[src/rtl/fetch_ctrl.sv]
// rtl/fetch_ctrl.sv - instruction-fetch sequencer with stall/redirect/halt handling and fetch counter
//
// Ports:
//   clk, reset        clock and synchronous active-high reset
//   trigger           start/resume pulse, honoured only in IDLE and HALT
//   ImemReady         instruction memory has valid data for the presented PC
//   StallD            hold PC and F/D register
//   PCSrcE            execute-stage redirect (taken branch/jump)
//   HaltD             halt instruction sitting in decode
//   ImemReq           fetch request to instruction memory
//   PCEnF, RegFEn     PC and F/D register load enables
//   FlushD, FlushE    bubble into F/D and D/E registers
//   Running, Halted   state indicators
//   FetchCount        saturating count of accepted fetches

module fetch_ctrl #(
  parameter int CNT_WIDTH = 32
) (
  input  logic                 clk,
  input  logic                 reset,
  input  logic                 trigger,
  input  logic                 ImemReady,
  input  logic                 StallD,
  input  logic                 PCSrcE,
  input  logic                 HaltD,
  output logic                 ImemReq,
  output logic                 PCEnF,
  output logic                 RegFEn,
  output logic                 FlushD,
  output logic                 FlushE,
  output logic                 Running,
  output logic                 Halted,
  output logic [CNT_WIDTH-1:0] FetchCount
);

  typedef enum logic [1:0] {
    S_IDLE  = 2'd0,
    S_FETCH = 2'd1,
    S_HALT  = 2'd2
  } state_t;

  localparam logic [CNT_WIDTH-1:0] CNT_ONE = CNT_WIDTH'(1);
  localparam logic [CNT_WIDTH-1:0] CNT_MAX = '1;

  state_t                 state_q, state_d;
  logic   [CNT_WIDTH-1:0] cnt_q, cnt_d;
  logic                   accept;

  // Redirect outranks stall, stall outranks halt, halt outranks the memory response.
  always_comb begin
    state_d = state_q;
    cnt_d   = cnt_q;
    accept  = 1'b0;
    ImemReq = 1'b0;
    PCEnF   = 1'b0;
    RegFEn  = 1'b1;
    FlushD  = 1'b1;
    FlushE  = 1'b0;
    Running = 1'b0;
    Halted  = 1'b0;
    case (state_q)
      S_IDLE: begin
        if (trigger) state_d = S_FETCH;
      end
      S_HALT: begin
        Halted = 1'b1;
        if (trigger) state_d = S_FETCH;
      end
      S_FETCH: begin
        ImemReq = 1'b1;
        Running = 1'b1;
        if (PCSrcE) begin
          // Memory restarts on the PC change; no squash tracking needed.
          PCEnF  = 1'b1;
          FlushE = 1'b1;
        end else if (StallD) begin
          RegFEn = 1'b0;
          FlushD = 1'b0;
        end else if (HaltD) begin
          // PC held so a resume refetches the instruction after the halt.
          state_d = S_HALT;
        end else if (ImemReady) begin
          PCEnF  = 1'b1;
          FlushD = 1'b0;
          accept = 1'b1;
        end
        // Otherwise waiting: bubble into decode, PC held.
      end
      default: state_d = S_IDLE;
    endcase
    if (accept && (cnt_q != CNT_MAX)) cnt_d = cnt_q + CNT_ONE;
  end

  always_ff @(posedge clk) begin
    if (reset) begin
      state_q <= S_IDLE;
      cnt_q   <= '0;
    end else begin
      state_q <= state_d;
      cnt_q   <= cnt_d;
    end
  end

  assign FetchCount = cnt_q;

endmodule

[config.mk]
export PLATFORM = asap7
export DESIGN_NAME = fetch_ctrl
export DESIGN_NICKNAME = d
export VERILOG_FILES = /design/src/rtl/fetch_ctrl.sv
export SDC_FILE = /design/constraint.sdc
export NUM_CORES = 1
export LEC_CHECK = 0
export BUFFER_PORTS_ARGS = -buffer_cell BUFx3_ASAP7_75t_R
export CORE_MARGIN = 1.2
export CORE_UTILIZATION = 35
export CORNER = TC
export DETAILED_ROUTE_END_ITERATION = 8
export GPL_ROUTABILITY_DRIVEN = 0
export HOLD_SLACK_MARGIN = 2.0
export SLEW_MARGIN = 5
export SYNTH_ARGS = -nofsm -noshare
export SYNTH_HDL_FRONTEND = slang
export SYNTH_SLANG_ARGS = --single-unit
[constraint.sdc]
# times in ps, capacitances in fF
create_clock -name clk -period 397 [get_ports clk]
set_clock_uncertainty 5 [all_clocks]
set_input_delay 99.25 -clock clk [delete_from_list [all_inputs] [get_ports clk]]
set_output_delay 99.25 -clock clk [all_outputs]
set_load 1 [all_outputs]
==> results.cfg <==
[setup_path]
cp-start-kind = flop
crit_type = flop to flop
required_ps = 432
cp-end-kind = flop
crit_fanout = 20
crit_arrival_ps = 390
reg2reg_slack_ps = 42

[routing]
first_pass_iters = 2
drt_wl_total_um = 542
top_layer_used = M5
initialDrtViolationCount = 61
wl_m2_um = 222
vias = 1984
drc = 0
drtAntennaViolNets = 0
dr_wl_m3_um = 245
wl_m4_um = 43
wl_per_cell_um = 1.63
via_per_inst = 5.96

[synthesis]
synth_top_area_share_pct = 36.0
synth_commonest_cells = INVx1, DFFHQNx1, AND3x1, AND2x2, NOR2x1
avgSynthCellArea_sq_um = 0.124
synth-async-reset-ratio_pct = 0
ys_ff_latch = 34
synth_most_common_cell = INVx1
seq_area_frac_synth_pct = 36.0
ys.flop_type = DFFHQNx1
synth_area_leader_cell = DFFHQNx1
syn_nets = 228
synth_cell_types = 33
synth.cell_area_sq_um = 27.5
netlist_top_cells_area = DFFHQNx1, INVx1, AND3x1
ys_warn_count = 1
synth_cells = 221

[clock_tree]
clock-sinks = 34
root_buffer = BUFx2
cts.htree.levels = 2
clkLatencyLatePin_ps = 54
clk_path_buf_depth = 2
cts_buffers = 5
hold_buffers = 0
clk_pin_slew_worst_paths_ps = 35
cts_setup_buffers = 0
cts_tree = done
cts_resized = 0

[placed_design]
io_buffers = 45
place_area_sq_um = 32.8
dpl.hpwl_um = 423
pre_cts_ws_ps = 36.0

[global_routing]
grt_pass1_vias = 1967
grt-ovfl-total = 0
grt_usage_pct = 5.35
grt_pass1_wl_um = 867
grt_max_degree = 21

[timing]
setup_viol = 0
maxSlewViolCount = 0
rsz0062_at_grt = false
relSlewSlack_pct = 70.6
period_minus_slack_ps = 355
min_period_over_period_pct = 89.4
hold_violations = 0
fmax_mhz = 2820
setup_tns_ps = 0
fin_hold_ws_ps = 49.3
worst_slew_pin_slew_ps = 94.0
setup_ws_ps = 41.9

[hold_path]
holdCritPathClass = flop to flop

[power_and_ir_drop]
internal_power_mw = 0.125
switchingPower_mw = 0.0426
p_per_area_mw_per_mm2 = 5010
finalPower_mw = 0.168
vdd_drop_max_v = 0.00151
cellLeakagePower_nw = 34.1
pwr-share-comb_pct = 6.1
clkPwrFrac_pct = 33.6
swShare_pct = 25.4
p_seq_share_pct = 60.3

[floorplanning]
die_w_um = 11.3
die_area_sq_um = 127
core_area_sq_um = 76.0
io_pins = 46
start_util_pct = 36.2
die_h_um = 11.3
placementRows = 32

[finish]
drive_above_1_share_pct = 38.3
area_growth_pct = 21.6
nets = 275
diodes = 0
fin_area_sq_um = 33.4

[flow_run]
maxCapViolCount = 0

[run_status]
status = completed
==> critical path, cell delays in order, from the launching register on <==
cell and delay (ps):
DFFHQNx1 68, OR3x2 49, OR3x1 42, OR4x2 84, NAND3x1 39, XNOR2x2 41, NOR2x1 10
==> worst paths after layout <==
| check | depth (start not counted) | startpoint | endpoint |
|---|---|---|---|
| setup / recovery | 6 | FetchCount[25] | FetchCount[17] |
| hold / removal | 1 | FetchCount[31] | FetchCount[31] |
| hold reg to reg | 1 | FetchCount[31] | FetchCount[31] |
| setup reg to reg | 6 | FetchCount[25] | FetchCount[17] |
==> through the flow <==
step | instances | utilization [%]
finish | 333 | 44.0
CTS | 333 | 44.0
global route | 333 | 44.0
global placement | 325 | 43.2
floorplan | 221 | -
detailed placement | 325 | 43.2
==> kinds of logic (layout without fill, tap and decap cells) <==
| group | after synthesis | in the layout | share of synthesized area, % |
|---|---|---|---|
| compound gates | 29 | 29 | 11.4 |
| simple gates | 97 | 97 | 35.3 |
| xor+xnor | 14 | 14 | 8.53 |
| buf+inv | 47 | 95 | 8.64 |
| flops | 34 | 34 | 36.0 |
==> registers in the layout (all words and copies together), names as in the netlist <==
| name | flops |
|---|---|
| FetchCount | 32 |
| state_q | 2 |
==> power groups by stage <==
stage                     Clock (mW)  Sequential [mW]  Combinational (mW)
final                         0.0563            0.101              0.0102
after global placement             0            0.106              0.0104
after detailed placement           0            0.106              0.0103
after global routing          0.0603            0.101              0.0108
after floorplan                    0            0.106             0.00629
after CTS                     0.0570            0.101              0.0104
==> layout by cell type, fill, tap and decap left out, types with 2 or more instances in the layout <==
cell type  synthesis  routed
AND2x2            14      14
AND3x1            17      17
AND3x2             3       3
AND4x1             6       6
AO21x1            10      10
AOI21x1            4       4
BUFx2              4       5
BUFx3              0      46
DFFHQNx1          34      34
INVx1             41      41
INVx3              0       2
NAND2x1            5       5
NAND2x2            2       2
NOR2x1            12      12
NOR3x1             4       4
OA211x2            2       2
OA21x2             9       9
OR2x2              4       4
OR3x1             10      10
OR3x2              3       3
OR4x1              6       6
OR4x2              2       2
OR5x1              4       4
XNOR2x1            7       7
XNOR2x2            7       7
==> routing by layer <==
| metal | GRT usage, % | up-vias |
|---|---|---|
| M6 | 0 | 0 |
| M2 | 11.4 | 1039 |
| M4 | 2.15 | 31 |
| M3 | 10.2 | 93 |
| M7 | 0 | - |
| M5 | 2.36 | 0 |
| M1 | - | 821 |
==> final cells by class <==
cell class,instances,area (sq um)
Multi-Input combinational cell,140,15.2
Clock inverter,2,0.146
Sequential cell,34,9.91
Timing Repair Buffer,46,4.02
Fill cell,412,42.6
Tap cell,64,1.87
Clock buffer,6,0.481
Inverter,41,1.79
(Power assumes the default switching activity.)
